<file path="config.mk">
export PLATFORM = asap7
export DESIGN_NAME = hardtanh_job_sched
export DESIGN_NICKNAME = d
export VERILOG_FILES = /design/src/rtl/hardtanh_pkg.sv /design/src/rtl/hardtanh_sched_fifo.sv /design/src/rtl/hardtanh_job_sched.sv
export SDC_FILE = /design/constraint.sdc
export NUM_CORES = 1
export LEC_CHECK = 0
export BUFFER_PORTS_ARGS = -buffer_cell BUFx4_ASAP7_75t_R
export CORE_ASPECT_RATIO = 0.9
export CORE_UTILIZATION = 35
export CORNER = BC
export CTS_BUF_LIST = BUFx4_ASAP7_75t_R BUFx8_ASAP7_75t_R
export DETAILED_ROUTE_END_ITERATION = 8
export PLACE_DENSITY_LB_ADDON = 0.15
export SYNTH_ARGS = -nofsm -noshare
export SYNTH_HDL_FRONTEND = slang
export SYNTH_SLANG_ARGS = --single-unit
export TNS_END_PERCENT = 30
</file>
<file path="constraint.sdc">
# times in ps, capacitances in fF
create_clock -name clk -period 468 [get_ports clk]
set_input_delay 70.2 -clock clk [delete_from_list [all_inputs] [get_ports clk]]
set_output_delay 70.2 -clock clk [all_outputs]
set_load 10 [all_outputs]
</file>
<file path="src/rtl/hardtanh_pkg.sv">
// hardtanh_pkg
//   Shared types and default widths for the HardTanh job sequencer.
//   state_t  : sequencer state encoding
//   HT_*_W   : default element, address and length widths
package hardtanh_pkg;

  localparam int HT_DATA_W = 32;
  localparam int HT_ADDR_W = 32;
  localparam int HT_LEN_W  = 16;

  typedef enum logic [2:0] {
    IDLE  = 3'd0,
    RUN   = 3'd1,
    DRAIN = 3'd2,
    ABORT = 3'd3,
    DONE  = 3'd4
  } state_t;

endpackage

</file>
<file path="src/rtl/hardtanh_sched_fifo.sv">
// hardtanh_sched_fifo
//   Synchronous show-ahead FIFO holding lane results until memory accepts them.
//   clk, rst_n  : clock, async active-low reset (pointers and count cleared)
//   flush       : drop all entries; wins over push/pop
//   push/push_data : write an entry
//   pop         : retire head entry (ignored when empty)
//   pop_data    : head entry
//   empty/count : occupancy
module hardtanh_sched_fifo
  import hardtanh_pkg::*;
#(
  parameter int DATA_W = HT_DATA_W,
  parameter int DEPTH  = 8,
  localparam int PTR_W = $clog2(DEPTH),
  localparam int CNT_W = PTR_W + 1
) (
  input  logic              clk,
  input  logic              rst_n,
  input  logic              flush,
  input  logic              push,
  input  logic [DATA_W-1:0] push_data,
  input  logic              pop,
  output logic [DATA_W-1:0] pop_data,
  output logic              empty,
  output logic [CNT_W-1:0]  count
);

  logic [DATA_W-1:0] mem [DEPTH];
  logic [PTR_W-1:0]  wr_ptr_q;
  logic [PTR_W-1:0]  rd_ptr_q;
  logic [CNT_W-1:0]  count_q;
  logic              full;
  logic              do_pop;
  logic              do_push;

  assign empty    = (count_q == '0);
  assign full     = (count_q == CNT_W'(DEPTH));
  assign count    = count_q;
  assign pop_data = mem[rd_ptr_q];

  // A pop in the same cycle frees the slot, so push into a full FIFO is fine then.
  assign do_pop  = pop && !empty && !flush;
  assign do_push = push && (!full || do_pop) && !flush;

  always_ff @(posedge clk) begin
    if (do_push) mem[wr_ptr_q] <= push_data;
  end

  always_ff @(posedge clk or negedge rst_n) begin
    if (!rst_n) begin
      wr_ptr_q <= '0;
      rd_ptr_q <= '0;
      count_q  <= '0;
    end else if (flush) begin
      wr_ptr_q <= '0;
      rd_ptr_q <= '0;
      count_q  <= '0;
    end else begin
      if (do_push) wr_ptr_q <= wr_ptr_q + PTR_W'(1);
      if (do_pop)  rd_ptr_q <= rd_ptr_q + PTR_W'(1);
      case ({do_push, do_pop})
        2'b10:   count_q <= count_q + CNT_W'(1);
        2'b01:   count_q <= count_q - CNT_W'(1);
        default: count_q <= count_q;
      endcase
    end
  end

  // Credit accounting upstream must make overflow unreachable.
  always_ff @(posedge clk) begin
    if (rst_n && !flush) assert (!(push && full && !pop));
  end

endmodule

</file>
<file path="src/rtl/hardtanh_job_sched.sv">
// hardtanh_job_sched
//   Sequences one HardTanh job: reads src_base.., feeds the fixed-latency lane,
//   buffers lane results and writes them to dst_base...
//   clk, rst_n                 : clock, async active-low reset
//   cfg_start/cfg_abort        : job start / abort pulses
//   cfg_src_base/cfg_dst_base  : first read / write word address
//   cfg_len, cfg_min, cfg_max  : element count and clamp bounds
//   busy, done, err            : status (done/err are 1-cycle pulses)
//   rd_req/rd_addr/rd_gnt      : read request channel
//   rd_rvalid/rd_rdata         : in-order read return
//   dp_valid_in/dp_data_in     : lane input
//   dp_min/dp_max              : latched clamp bounds for the lane
//   dp_valid_out/dp_data_out   : lane result (no backpressure)
//   wr_req/wr_addr/wr_data/wr_gnt : write request channel
//
//   state | meaning
//   IDLE  | waiting for cfg_start; returning data ignored
//   RUN   | issuing reads under credit, writing results back
//   DRAIN | all reads issued, writing remaining results
//   ABORT | no new requests, FIFO flushed, waiting for in-flight data to drain
//   DONE  | single cycle: done pulse (err too if the job was aborted)
module hardtanh_job_sched
  import hardtanh_pkg::*;
#(
  parameter int DATA_W     = HT_DATA_W,
  parameter int ADDR_W     = HT_ADDR_W,
  parameter int LEN_W      = HT_LEN_W,
  parameter int DP_LAT     = 2,
  parameter int FIFO_DEPTH = 8
) (
  input  logic              clk,
  input  logic              rst_n,
  input  logic              cfg_start,
  input  logic              cfg_abort,
  input  logic [ADDR_W-1:0] cfg_src_base,
  input  logic [ADDR_W-1:0] cfg_dst_base,
  input  logic [LEN_W-1:0]  cfg_len,
  input  logic [DATA_W-1:0] cfg_min,
  input  logic [DATA_W-1:0] cfg_max,
  output logic              busy,
  output logic              done,
  output logic              err,
  output logic              rd_req,
  output logic [ADDR_W-1:0] rd_addr,
  input  logic              rd_gnt,
  input  logic              rd_rvalid,
  input  logic [DATA_W-1:0] rd_rdata,
  output logic              dp_valid_in,
  output logic [DATA_W-1:0] dp_data_in,
  output logic [DATA_W-1:0] dp_min,
  output logic [DATA_W-1:0] dp_max,
  input  logic              dp_valid_out,
  input  logic [DATA_W-1:0] dp_data_out,
  output logic              wr_req,
  output logic [ADDR_W-1:0] wr_addr,
  output logic [DATA_W-1:0] wr_data,
  input  logic              wr_gnt
);

  localparam int CNT_W = $clog2(FIFO_DEPTH) + 1;
  localparam logic [CNT_W:0] DEPTH_LIM = (CNT_W + 1)'(FIFO_DEPTH);

  state_t            state_q, state_d;
  logic [ADDR_W-1:0] src_q, dst_q;
  logic [LEN_W-1:0]  len_q, issued_q, written_q;
  logic [DATA_W-1:0] min_q, max_q;
  logic [CNT_W-1:0]  inflight_q;
  logic              dpv_q;
  logic [DATA_W-1:0] dpd_q;
  logic              err_q;
  logic              aborted_q;

  logic              start_ok, start_rej;
  logic              bounds_bad;
  logic [DATA_W-1:0] min_key, max_key;
  logic [CNT_W:0]    credit_sum;
  logic              credit_ok;
  logic              rd_fire, wr_fire;
  logic              lane_ret;
  logic              job_live;
  logic              fifo_push, fifo_flush, fifo_empty;
  logic [CNT_W-1:0]  fifo_count;
  logic [DATA_W-1:0] fifo_head;

  // Bounds are IEEE bit patterns: map sign-magnitude onto an unsigned order
  // (negatives inverted, positives offset above them) before comparing.
  assign min_key    = cfg_min[DATA_W-1] ? ~cfg_min : {1'b1, cfg_min[DATA_W-2:0]};
  assign max_key    = cfg_max[DATA_W-1] ? ~cfg_max : {1'b1, cfg_max[DATA_W-2:0]};
  assign bounds_bad = (min_key > max_key);

  // inflight counts granted reads until their lane result lands in the FIFO,
  // so the sum below is every result the FIFO may still have to absorb.
  assign credit_sum = {1'b0, fifo_count} + {1'b0, inflight_q};
  assign credit_ok  = (credit_sum < DEPTH_LIM);

  assign job_live = (state_q == RUN) || (state_q == DRAIN);

  assign rd_req  = (state_q == RUN) && (issued_q != len_q) && credit_ok;
  assign rd_addr = src_q + ADDR_W'(issued_q);
  assign rd_fire = rd_req && rd_gnt;

  assign wr_req  = job_live && !fifo_empty;
  assign wr_addr = dst_q + ADDR_W'(written_q);
  assign wr_data = wr_req ? fifo_head : '0;
  assign wr_fire = wr_req && wr_gnt;

  assign lane_ret   = dp_valid_out && (state_q != IDLE) && (inflight_q != '0);
  assign fifo_push  = dp_valid_out && job_live;
  assign fifo_flush = (state_q == ABORT);

  assign dp_valid_in = dpv_q;
  assign dp_data_in  = dpd_q;
  assign dp_min      = min_q;
  assign dp_max      = max_q;
  assign err         = err_q || ((state_q == DONE) && aborted_q);

  always_comb begin
    state_d   = state_q;
    busy      = 1'b0;
    done      = 1'b0;
    start_ok  = 1'b0;
    start_rej = 1'b0;
    case (state_q)
      IDLE: begin
        if (cfg_start) begin
          if (bounds_bad) begin
            start_rej = 1'b1;
          end else begin
            start_ok = 1'b1;
            state_d  = (cfg_len == '0) ? DONE : RUN;
          end
        end
      end
      RUN: begin
        busy = 1'b1;
        if (cfg_abort)              state_d = ABORT;
        else if (issued_q == len_q) state_d = DRAIN;
      end
      DRAIN: begin
        busy = 1'b1;
        if (cfg_abort)               state_d = ABORT;
        else if (written_q == len_q) state_d = DONE;
      end
      ABORT: begin
        busy = 1'b1;
        if (inflight_q == '0) state_d = DONE;
      end
      DONE: begin
        busy    = 1'b1;
        done    = 1'b1;
        state_d = IDLE;
      end
      default: state_d = IDLE;
    endcase
  end

  always_ff @(posedge clk or negedge rst_n) begin
    if (!rst_n) begin
      state_q <= IDLE;
      err_q   <= 1'b0;
    end else begin
      state_q <= state_d;
      err_q   <= start_rej;
    end
  end

  always_ff @(posedge clk or negedge rst_n) begin
    if (!rst_n) begin
      src_q     <= '0;
      dst_q     <= '0;
      len_q     <= '0;
      min_q     <= '0;
      max_q     <= '0;
      issued_q  <= '0;
      written_q <= '0;
      aborted_q <= 1'b0;
    end else if (start_ok) begin
      src_q     <= cfg_src_base;
      dst_q     <= cfg_dst_base;
      len_q     <= cfg_len;
      min_q     <= cfg_min;
      max_q     <= cfg_max;
      issued_q  <= '0;
      written_q <= '0;
      aborted_q <= 1'b0;
    end else begin
      if (rd_fire) issued_q  <= issued_q + LEN_W'(1);
      if (wr_fire) written_q <= written_q + LEN_W'(1);
      if (state_d == ABORT) aborted_q <= 1'b1;
    end
  end

  always_ff @(posedge clk or negedge rst_n) begin
    if (!rst_n) begin
      inflight_q <= '0;
    end else begin
      case ({rd_fire, lane_ret})
        2'b10:   inflight_q <= inflight_q + CNT_W'(1);
        2'b01:   inflight_q <= inflight_q - CNT_W'(1);
        default: inflight_q <= inflight_q;
      endcase
    end
  end

  // Data keeps flowing through the lane during ABORT so inflight can drain;
  // the results are simply not pushed.
  always_ff @(posedge clk or negedge rst_n) begin
    if (!rst_n) begin
      dpv_q <= 1'b0;
      dpd_q <= '0;
    end else begin
      dpv_q <= rd_rvalid && (state_q != IDLE);
      if (rd_rvalid) dpd_q <= rd_rdata;
    end
  end

  always_ff @(posedge clk) begin
    if (rst_n) assert (FIFO_DEPTH >= DP_LAT + 2);
  end

  hardtanh_sched_fifo #(
    .DATA_W (DATA_W),
    .DEPTH  (FIFO_DEPTH)
  ) u_fifo (
    .clk       (clk),
    .rst_n     (rst_n),
    .flush     (fifo_flush),
    .push      (fifo_push),
    .push_data (dp_data_out),
    .pop       (wr_fire),
    .pop_data  (fifo_head),
    .empty     (fifo_empty),
    .count     (fifo_count)
  );

endmodule

</file>
==> run summary, run 1 <==
Grt total ovfl -> 0
Placed cell areas -> 434 um^2
Sequential area share after synthesis -> 41.9%
Critical path type -> flop to output pin
Vias in the first global route -> 25.6k
Worst vdd ir -> 5.55 mV
Setup TNS -> -202 ps
Normalized max-slew margin -> 24.0%
P&R area growth vs syn -> 18.1%
Layout Nets -> 3660
Fmax -> 1980 MHz
Min-delay worst type -> input pin to async pin
Worst-skew pair later-pin latency -> 74 ps
TritonRoute pass-1 iters -> 4
Hold slack -> 10.8 ps
Die width -> 36.9 um
IO Port Bufs -> 413
Critical-path top delay cell -> DFFASRHQNx1
Area of the mapped netlist -> 384 um^2
Clk slew on worst S/H paths -> 12 ps
Final worst slack -> -36.8 ps
Yosys reg bits -> 484
Antenna cell count -> 0
Cell mode on critical path -> FAx1
Mapped Cells -> 2854
Largest cells by area after synthesis -> DFFASRHQNx1 22%, DFFHQNx1 19%, AO21x1 9.4%
CTS tree -> done
Lkg Pwr -> 267 nW
CP top delay family -> adder cells
Syn. warnings -> 1
Finished Cell Area -> 454 um^2
CTS Buf Count -> 59
Final Critical Period -> 505 ps
Max Root-Sink Buffers -> 3
Antenna-violating nets left -> 0
H-Tree Depth -> 2
Synth cell types -> 48
Data arrival time of the worst path -> 435 ps
Reg-to-Reg Start -> issued_q[3]$_DFFE_PN0P_
Mean Syn Cell Area -> 0.135 um^2
Largest net degree at the start of global routing -> 137
Initial core utilization -> 35.2%
Die area -> 1230 um^2
DRC -> 0
Flop2flop setup slack -> 124 ps
Clock Tree Root -> BUFx8
Crit end category -> output pin
Vert. Die Dim -> 33.4 um
Least-Margin Pin Slew -> 243 ps
Number of DRC markers in iteration 0 -> 620
Slew Viols, Final -> 0
Final period util -> 108%
Most frequent cells in the layout -> 412 x AO21x1, 402 x BUFx4, 308 x NOR2x1
Top FF cell, synth -> DFFHQNx1
Synth top area share -> 22.5%
Placement Setup Slack -> 17.2 ps
RSZ-0062 raised after global routing -> yes
Boundary pin count -> 414
CP Data Required Time -> 398 ps
Core area -> 1090 um^2
Drt total wl -> 9990 um
FILL cells -> 5340
Clk sink count -> 484
Failing checks -> setup timing
Vias -> 27.8k
Fraction of layout cells with a size suffix above 1 -> 33.3%
Worst path cell trace -> NOR2x1, FAx1, INVx1, FAx1, INVx1, FAx1, MAJx2, MAJx2, OA211x2, OA31x2, OR3x1, AND3x2, AO21x1, AO21x1, XOR2x2, BUFx6f
Leading area contributor after synthesis -> DFFASRHQNx1
PD cells -> 22200 nW/um^2
Buf+Inv Stages, Crit Path -> 3
Number of core rows -> 116
Crit path max fanout -> 3
Final HPWL DP -> 7050 um
Worst Reg2Reg Path Length in Cells -> 14
RR Endpoint -> inflight_q[3]$_DFFE_PN0P_
Total Routing Usage GR -> 9.51%
Final Util -> 41.5%
Global-route wire length before repair -> 14800 um
Status -> finished with violations
Worst Skew -> 8.04 ps
Max-cap violations -> 0
GP Congestion -> 0.566
Most common cell after layout, fill and taps aside -> AO21x1
# setup viols final -> 15
Worst setup SP type -> flop
Endpoints failing hold -> 0
Vias per Instance -> 7.37
CP max stage delay -> 46 ps
Avg WL per Cell -> 2.65 um
Asr flop ratio synth -> 47.1%
synthesized netlist by cell type (all sizes together), types with 2 or more instances:
master / n
INV: 293
OR2: 41
AND4: 12
OR5: 9
OA21: 28
AND3: 156
DFFASRHQN: 228
XOR2: 87
AOI22: 12
AND5: 3
OA221: 3
AO222: 2
OAI21: 29
NAND2: 156
NOR2: 308
OR3: 102
OA222: 3
OA22: 9
AO21: 463
AO221: 9
OA31: 3
DFFHQN: 256
AO22: 8
OR4: 24
MAJ: 24
NOR3: 2
FA: 8
AOI21: 67
AND2: 41
OAI22: 7
BUF: 212
OA211: 141
XNOR2: 101
layer usage:
layer	part of all wire, %	routed length, um	global-route usage, %
M5	4.2	423	2.77
M7	0	0	0
M2	40	3960	22.2
M3	46	4570	18.2
M6	0.070	7	0
M4	10	1030	3.62
flip-flops by register name, indices dropped and copies added, names as in the netlist:
name and count:
err_q 1, u_fifo.mem 256, src_q 32, inflight_q 4, dp_min 32, dst_q 32
state_q 3, written_q 16, dp_valid_in 1, u_fifo.wr_ptr_q 3, dp_data_in 32, issued_q 16
u_fifo.rd_ptr_q 3, aborted_q 1, dp_max 32, len_q 16, u_fifo.count 4
per-stage QoR:
step	std cells	total power, mW
global route	3768	10.4
finish	3768	10.1
detailed placement	3629	8.66
floorplan	3081	7.53
global placement	3629	8.63
CTS	3747	10.1
worst register-to-register path: stages (launching register included):
cell and delay, ps:
DFFASRHQNx1 67, XNOR2x2 30, AND4x1 21, AND5x1 29, AO21x1 29, NOR2x1 16, AND2x2 18, NOR2x1 16
FAx1 18, INVx1 13, FAx1 14, INVx1 13, OR3x1 15, OAI21x1 9, XNOR2x2 22
where the power goes:
part | total [mW] | internal (mW) | switching [mW]
logic | 5.59 | 2.62 | 2.97
clock network | 1.36 | 0.746 | 0.611
registers | 3.13 | 2.54 | 0.583
layout make-up:
class / instances / area, um^2 / area share (%)
Tie cell: 228 / 9.97 / 2.20
Tap cell: 291 / 8.49 / 1.87
Clock inverter: 18 / 2.00 / 0.440
Timing Repair Buffer: 506 / 52.9 / 11.7
Clock buffer: 84 / 13.4 / 2.95
Multi-Input combinational cell: 1864 / 193 / 42.6
Sequential cell: 484 / 161 / 35.5
Inverter: 293 / 12.8 / 2.83
what timing repair did:
item	in CTS	in global routing
hold buffers	0	1
endpoints found under the setup margin	26	31
endpoints found under the hold margin	0	27
setup buffers	16	20
pin swaps	38	27
gates resized for setup	48	10
kinds of logic (layout without fill, tap and decap cells):
| family | Yosys count | count (layout) | synth area share (%) |
|---|---|---|---|
| simple gates | 855 | 855 | 19.9 |
| fa+ha+maj | 32 | 32 | 1.24 |
| xor+xnor | 188 | 188 | 7.85 |
| compound gates | 789 | 789 | 21.2 |
| buf+inv | 505 | 901 | 7.88 |
| flops | 484 | 484 | 41.9 |
| other cells | 1 | 228 | 0.0114 |
worst max-delay path by stage:
stage,cells past startpoint,slack [ps],to,startpoint
2_1_floorplan,16,46,wr_addr[28],written_q[0]$_DFFE_PN0P_
3_3_place_gp,16,17,wr_addr[28],written_q[1]$_DFFE_PN0P_
3_5_place_dp,16,17,wr_addr[28],written_q[1]$_DFFE_PN0P_
4_1_cts,16,-47,wr_addr[28],written_q[0]$_DFFE_PN0P_
5_1_grt,16,-55,wr_addr[28],written_q[0]$_DFFE_PN0P_
6_report,16,-37,wr_addr[28],written_q[0]$_DFFE_PN0P_
Note: power is estimated with default switching activity, not from simulation.
==> run 2, diff against run 1 <==
- CORE_UTILIZATION: 35 -> 60
- CTS_CLUSTER_SIZE: default -> 10
- MAX_ROUTING_LAYER: default -> M5
==> run summary, run 2 (same netlist as run 1, synthesis figures left out) <==
GRT M2 Usage -> 30.1% (+7.8 points)
Crit path max fanout -> 3 (unchanged)
CTS Buf Count -> 56 (-5.1%)
Dpl cells -> 3537 (-2.5%)
Final worst slack -> -26.6 ps (+10.1 ps)
Vias -> 27.4k (-1.5%)
Clock Tree Root -> BUFx8
Total Routing Usage GR -> 17.6% (+8.1 points)
Slew Viols, Final -> 0 (unchanged)
Multi-input gate area -> 193 um^2 (about the same)
Post-route insts no fill -> 3644 (-3.3%)
CTS tree -> done
Worst setup path startpoint -> dst_q[0]$_DFFE_PN0P_
P&R area growth vs syn -> 15.9%
FILL cells -> 3186 (-40%)
# setup viols final -> 10 (-5)
Fmax -> 2020 MHz (+2.0%)
Total internal power -> 5.77 mW (-2.3%)
Initial core utilization -> 60.8% (+26 points)
Vert. Die Dim -> 26.0 um (-22%)
Status -> finished with violations
Hold slack -> 17.4 ps (+6.62 ps)
Largest net degree at the start of global routing -> 89 (-35%)
Worst-skew pair later-pin latency -> 69 ps (-6 ps)
Fraction of layout cells with a size suffix above 1 -> 32.2% (-1.1 points)
Max Root-Sink Buffers -> 3 (unchanged)
Boundary pin count -> 414 (unchanged)
Failing checks -> setup timing
Max-cap violations -> 0 (unchanged)
NetSw -> 4.06 mW (-2.6%)
Data arrival time of the worst path -> 424 ps (-10 ps)
Core area -> 633 um^2 (-42%)
CP Data Required Time -> 398 ps (about the same)
Crit end category -> output pin
TritonRoute pass-1 iters -> 4 (unchanged)
Post-CTS Hold Buffers -> 0 (unchanged)
Worst setup SP type -> flop
Drt total wl -> 8570 um (-14%)
IO Port Bufs -> 413 (unchanged)
Vias in the first global route -> 25.7k (+0.46%)
Flop2flop setup slack -> 112 ps (-12 ps)
Die width -> 28.7 um (-22%)
Grt total ovfl -> 0 (unchanged)
Clk sink count -> 484 (unchanged)
Number of core rows -> 88 (-24%)
Vias per Instance -> 7.51 (+1.9%)
Top Usage Layer GRT -> M2
Final period util -> 106% (-2.2 points)
Critical Path End -> wr_addr[28]
RR Endpoint -> inflight_q[3]$_DFFE_PN0P_
Least-Margin Pin Slew -> 231 ps (-12.5 ps)
Worst Skew -> 4.74 ps (-3.30 ps)
Sequential share of power -> 32.1% (+1.1 points)
Worst Reg2Reg Path Length in Cells -> 14 (unchanged)
Layout Nets -> 3618 (-1.1%)
Min-delay worst type -> input pin to async pin
Global-route wire length before repair -> 13300 um (-9.8%)
Antenna-violating nets left -> 0 (unchanged)
Lkg Pwr -> 261 nW (-2.4%)
Normalized max-slew margin -> 27.9% (+3.9 points)
PD cells -> 22100 nW/um^2 (-0.55%)
Setup TNS -> -140 ps (+61.9 ps)
Number of DRC markers in iteration 0 -> 669 (+7.9%)
Final Critical Period -> 495 ps (-10.1 ps)
DRC -> 0 (unchanged)
Endpoints failing hold -> 0 (unchanged)
Seq. cell area -> 161 um^2 (unchanged)
Most common cell after layout, fill and taps aside -> BUFx4
Grt M4 use -> 4.97% (+1.4 points)
Worst vdd ir -> 11.1 mV (+100%)
Die area -> 746 um^2 (-40%)
Net Sw Frac -> 41.3% (-0.065 points)
Critical path type -> flop to output pin
H-Tree Depth -> 2 (unchanged)
Antenna cell count -> 0 (unchanged)
Final HPWL DP -> 5980 um (-15%)
Comb power frac -> 55.5% (about the same)
Clock power share -> 12.4% (-1.1 points)
Reg-to-Reg Start -> issued_q[9]$_DFFE_PN0P_
RSZ-0062 raised after global routing -> yes
GP Congestion -> 0.631 (+11%)
Avg WL per Cell -> 2.35 um (-11%)
Clk slew on worst S/H paths -> 12 ps (about the same)
Largest register FFs -> 256 (unchanged)
M3 Use GR -> 27.6% (+9.4 points)
Largest Register -> u_fifo.mem
Most frequent cells in the layout -> 415 x BUFx4, 412 x AO21x1, 307 x NOR2x1
run 2: cell count changes in the layout (fill, tap and decap cells not counted), moves of 2 or more:
cell	before	now
INVx2	10	5
INVx3	7	0
BUFx8	66	58
BUFx6f	40	33
BUFx3	73	35
INVx1	291	294
BUFx4f	5	3
INVx6	0	2
BUFx4	402	415
run 2: worst max-delay path, stage by stage (launching register included):
cell         delay (ps)
DFFASRHQNx1          45
NOR2x1               14
FAx1                 16
INVx1                13
FAx1                 18
INVx1                14
FAx1                 21
MAJx2                25
MAJx2                21
OA211x2              26
OA31x2               21
OR3x1                21
AND3x2               16
AO21x1               20
AO21x1               18
XOR2x2               26
BUFx6f               16
run 2: power by group through the flow:
stage	registers, mW	clock network, mW	logic, mW
after CTS	3.15	1.23	5.44
final	3.15	1.22	5.46
after floorplan	3.05	0	4.48
after global routing	3.19	1.28	5.63
after detailed placement	3.19	0	5.38
after global placement	3.18	0	5.33
run 2: worst min path at each step:
stage                            from                         end
4_1_cts                  rd_rdata[23]  dp_data_in[23]$_DFFE_PN0P_
3_5_place_dp    dp_min[5]$_DFFE_PN0P_       dp_min[5]$_DFFE_PN0P_
5_1_grt                  rd_rdata[14]  dp_data_in[14]$_DFFE_PN0P_
3_3_place_gp   dp_max[23]$_DFFE_PN0P_      dp_max[23]$_DFFE_PN0P_
6_report                        rst_n        dst_q[8]$_DFFE_PN0P_
2_1_floorplan   aborted_q$_DFFE_PN0P_       aborted_q$_DFFE_PN0P_
run 2: what timing repair did:
| action | CTS | global route |
|---|---|---|
| setup buffers | 16 | 4 |
| resized for setup | 26 | 16 |
| pin swaps | 27 | 13 |
| setup endpoints to repair | 21 | 24 |
| cloned | 0 | 0 |
run 2: final cells by class:
cell class,count,share of cell area [%]
clock buffers,78,2.74
clock inverters,9,0.141
inverters,293,2.88
multi-input cells,1864,43.4
flip-flops and latches,484,36.2
well taps,221,1.45
tie cells,228,2.24
repair buffers,467,11.0
run 2: per-layer routing:
metal | wire length (um) | part of all wire [%] | up-vias
M7 | 0 | 0 | -
M6 | 0 | 0 | 0
M5 | 390 | 4.5 | 0
M4 | 1050 | 12 | 356
M3 | 4180 | 49 | 1787
M2 | 2960 | 34 | 14900
M1 | - | - | 10300
run 2: through the flow:
step	util (%)	power (mW)	worst slack [ps]	cell area (um^2)
after floorplan	-	7.53	46.3	394
after global placement	67.9	8.51	19.6	430
after detailed placement	67.9	8.57	16.6	430
after CTS	70.3	9.82	-30.7	445
after global routing	70.4	10.1	-43.1	445
final	70.4	9.83	-26.6	445
==> run 3, diff against run 2 <==
- CORE_UTILIZATION: 60 -> 40
- CTS_CLUSTER_DIAMETER: default -> 50
- SETUP_SLACK_MARGIN: default -> 30.0
==> run summary, run 3 (same netlist as run 1, synthesis figures left out) <==
Status -> finished with violations
Failing checks -> slew limit, setup timing
Drt total wl -> 9570 um (+12%)
Data arrival time of the worst path -> 423 ps (about the same)
Fraction of layout cells with a size suffix above 1 -> 32.5% (+0.31 points)
Worst vdd ir -> 10.7 mV (-3.5%)
Die area -> 1090 um^2 (+46%)
Net Sw Frac -> 41.3% (+0.072 points)
Worst-skew pair later-pin latency -> 72 ps (+3 ps)
Total internal power -> 5.80 mW (+0.44%)
M3 Use GR -> 19.6% (-7.9 points)
Total Routing Usage GR -> 13.4% (-4.2 points)
Final Critical Period -> 494 ps (-0.969 ps)
Antenna-violating nets left -> 0 (unchanged)
Final period util -> 105% (-0.21 points)
H-Tree Depth -> 2 (unchanged)
TritonRoute pass-1 iters -> 4 (unchanged)
Comb power frac -> 56.6% (+1.1 points)
Cell mode on critical path -> FAx1
DRC -> 0 (unchanged)
Clock power share -> 11.9% (-0.5 points)
CP Data Required Time -> 398 ps (about the same)
Antenna cell count -> 0 (unchanged)
Clock Tree Root -> BUFx8
Max-cap violations -> 0 (unchanged)
Worst path cell trace -> INVx2, FAx1, INVx1, FAx1, INVx1, FAx1, MAJx2, MAJx2, OA211x2, OA31x2, OR3x1, AND3x2, AO21x1, AO21x1, XOR2x2, BUFx6f
Most common cell after layout, fill and taps aside -> AO21x1
CTS tree -> done
Boundary pin count -> 414 (unchanged)
Largest register FFs -> 256 (unchanged)
Vert. Die Dim -> 31.4 um (+21%)
Clk slew on worst S/H paths -> 12 ps (about the same)
GP Congestion -> 0.629 (-0.33%)
Final HPWL DP -> 6640 um (+11%)
Critical path type -> flop to output pin
Final worst slack -> -25.7 ps (+0.969 ps)
Total chip power -> 9.89 mW (+0.57%)
Largest net degree at the start of global routing -> 121 (+36%)
Worst setup SP type -> flop
Vias per Instance -> 7.42 (-1.2%)
Number of DRC markers in iteration 0 -> 640 (-4.3%)
CP max stage delay -> 46 ps (about the same)
Global-route wire length before repair -> 14400 um (+7.8%)
Crit end category -> output pin
Grt M4 use -> 4.22% (-0.75 points)
P&R area growth vs syn -> 16.8%
Lkg Pwr -> 263 nW (+0.94%)
Worst Skew -> 5.92 ps (+1.17 ps)
CTS Buf Count -> 54 (-3.6%)
Normalized max-slew margin -> -7.76% (-36 points)
Vias -> 27.5k (+0.46%)
Least-Margin Pin Slew -> 345 ps (+114 ps)
Hold slack -> 7.49 ps (-9.94 ps)
Largest Register -> u_fifo.mem
Vias in the first global route -> 25.5k (-0.92%)
Most frequent cells in the layout -> 412 x AO21x1, 394 x BUFx4, 308 x NOR2x1
Slew Viols, Final -> 47 (+47)
Fmax -> 2030 MHz (+0.20%)
PD cells -> 22000 nW/um^2 (-0.24%)
Sequential share of power -> 31.5% (-0.6 points)
Min-delay worst type -> input pin to async pin
Initial core utilization -> 40.4% (-20 points)
Clk sink count -> 484 (unchanged)
RSZ-0062 raised after global routing -> yes
Die width -> 34.7 um (+21%)
NetSw -> 4.09 mW (+0.74%)
Layout Nets -> 3641 (+0.64%)
Number of core rows -> 108 (+23%)
Max Root-Sink Buffers -> 3 (unchanged)
Critical-path top delay cell -> DFFASRHQNx1
GRT M2 Usage -> 24.2% (-5.8 points)
Crit path max fanout -> 3 (unchanged)
Avg WL per Cell -> 2.58 um (+9.7%)
Endpoints failing hold -> 0 (unchanged)
Grt total ovfl -> 0 (unchanged)
IO Port Bufs -> 413 (unchanged)
Top Usage Layer GRT -> M2
# setup viols final -> 10 (unchanged)
Core area -> 951 um^2 (+50%)
-- run 3: changes by cell type in the layout (fill, tap and decap cells not counted), sizes merged --
| cell | change |
|---|---|
| BUF | +18 |
| CKINVDC | +3 |
| INV | -8 |
-- run 3: cell type report --
class | instances | area, um^2
well taps | 271 | 7.90
flip-flops and latches | 484 | 161
clock inverters | 4 | 1.15
multi-input cells | 1864 | 193
clock buffers | 71 | 11.2
inverters | 293 | 12.8
tie cells | 228 | 9.97
repair buffers | 492 | 51.6
fillers | 4850 | 502
-- run 3: layer usage --
metal  vias up  wire length (um)
M7           -                 0
M6           0                 0
M5           0               388
M4         338              1040
M3        1575              4390
M2       15200              3750
M1       10400                 -
-- run 3: power groups by stage --
stage	Sequential, mW	Clock, mW	Combinational [mW]
after floorplan	3.05	0	4.48
after global placement	3.17	0	5.41
after detailed placement	3.18	0	5.44
after CTS	3.12	1.19	5.59
after global routing	3.16	1.25	5.79
final	3.12	1.17	5.60
-- run 3: worst paths after layout --
path	to	slack (ps)	start	depth (start not counted)
worst max-delay path	wr_addr[28]	-26	written_q[1]$_DFFE_PN0P_	16
worst min-delay path	dst_q[28]$_DFFE_PN0P_	7	rst_n	2
worst max register to register	inflight_q[3]$_DFFE_PN0P_	110	issued_q[9]$_DFFE_PN0P_	16
worst min register to register	dp_min[8]$_DFFE_PN0P_	48	dp_min[8]$_DFFE_PN0P_	2
max in group asynchronous	issued_q[11]$_DFFE_PN0P_	334	rst_n	3
min in group clk	dp_data_in[7]$_DFFE_PN0P_	16	rd_rdata[7]	2
-- run 3: metrics by stage --
stage                     setup WS (ps)  area [um^2]  cells  util (%)  TNS [ps]
after floorplan                    46.3          394   3081         -         0
after global placement             16.1          431   3593      45.4         0
after detailed placement           16.7          431   3593      45.4         0
after CTS                         -33.6          448   3703      47.1      -216
after global routing              -44.4          449   3707      47.2      -377
final                             -25.7          449   3707      47.2      -119
-- run 3: critical path, delay by kind of cell, from the launching register on --
family | cells | cell delay [ps]
AO/OA/AOI/OAI | 4 | 85
XOR/XNOR | 1 | 26
adder cells (fa/ha/maj) | 5 | 99
buffers and inverters | 4 | 55
flip-flops | 1 | 46
AND/OR/NAND/NOR | 2 | 37
-- run 3: repair_timing --
action | CTS | global route
pin swaps | 51 | 34
resized for setup | 68 | 10
hold buffers | 1 | 0
hold endpoints to repair | 7 | 0
endpoints found under the setup margin | 37 | 36
setup buffers | 34 | 4
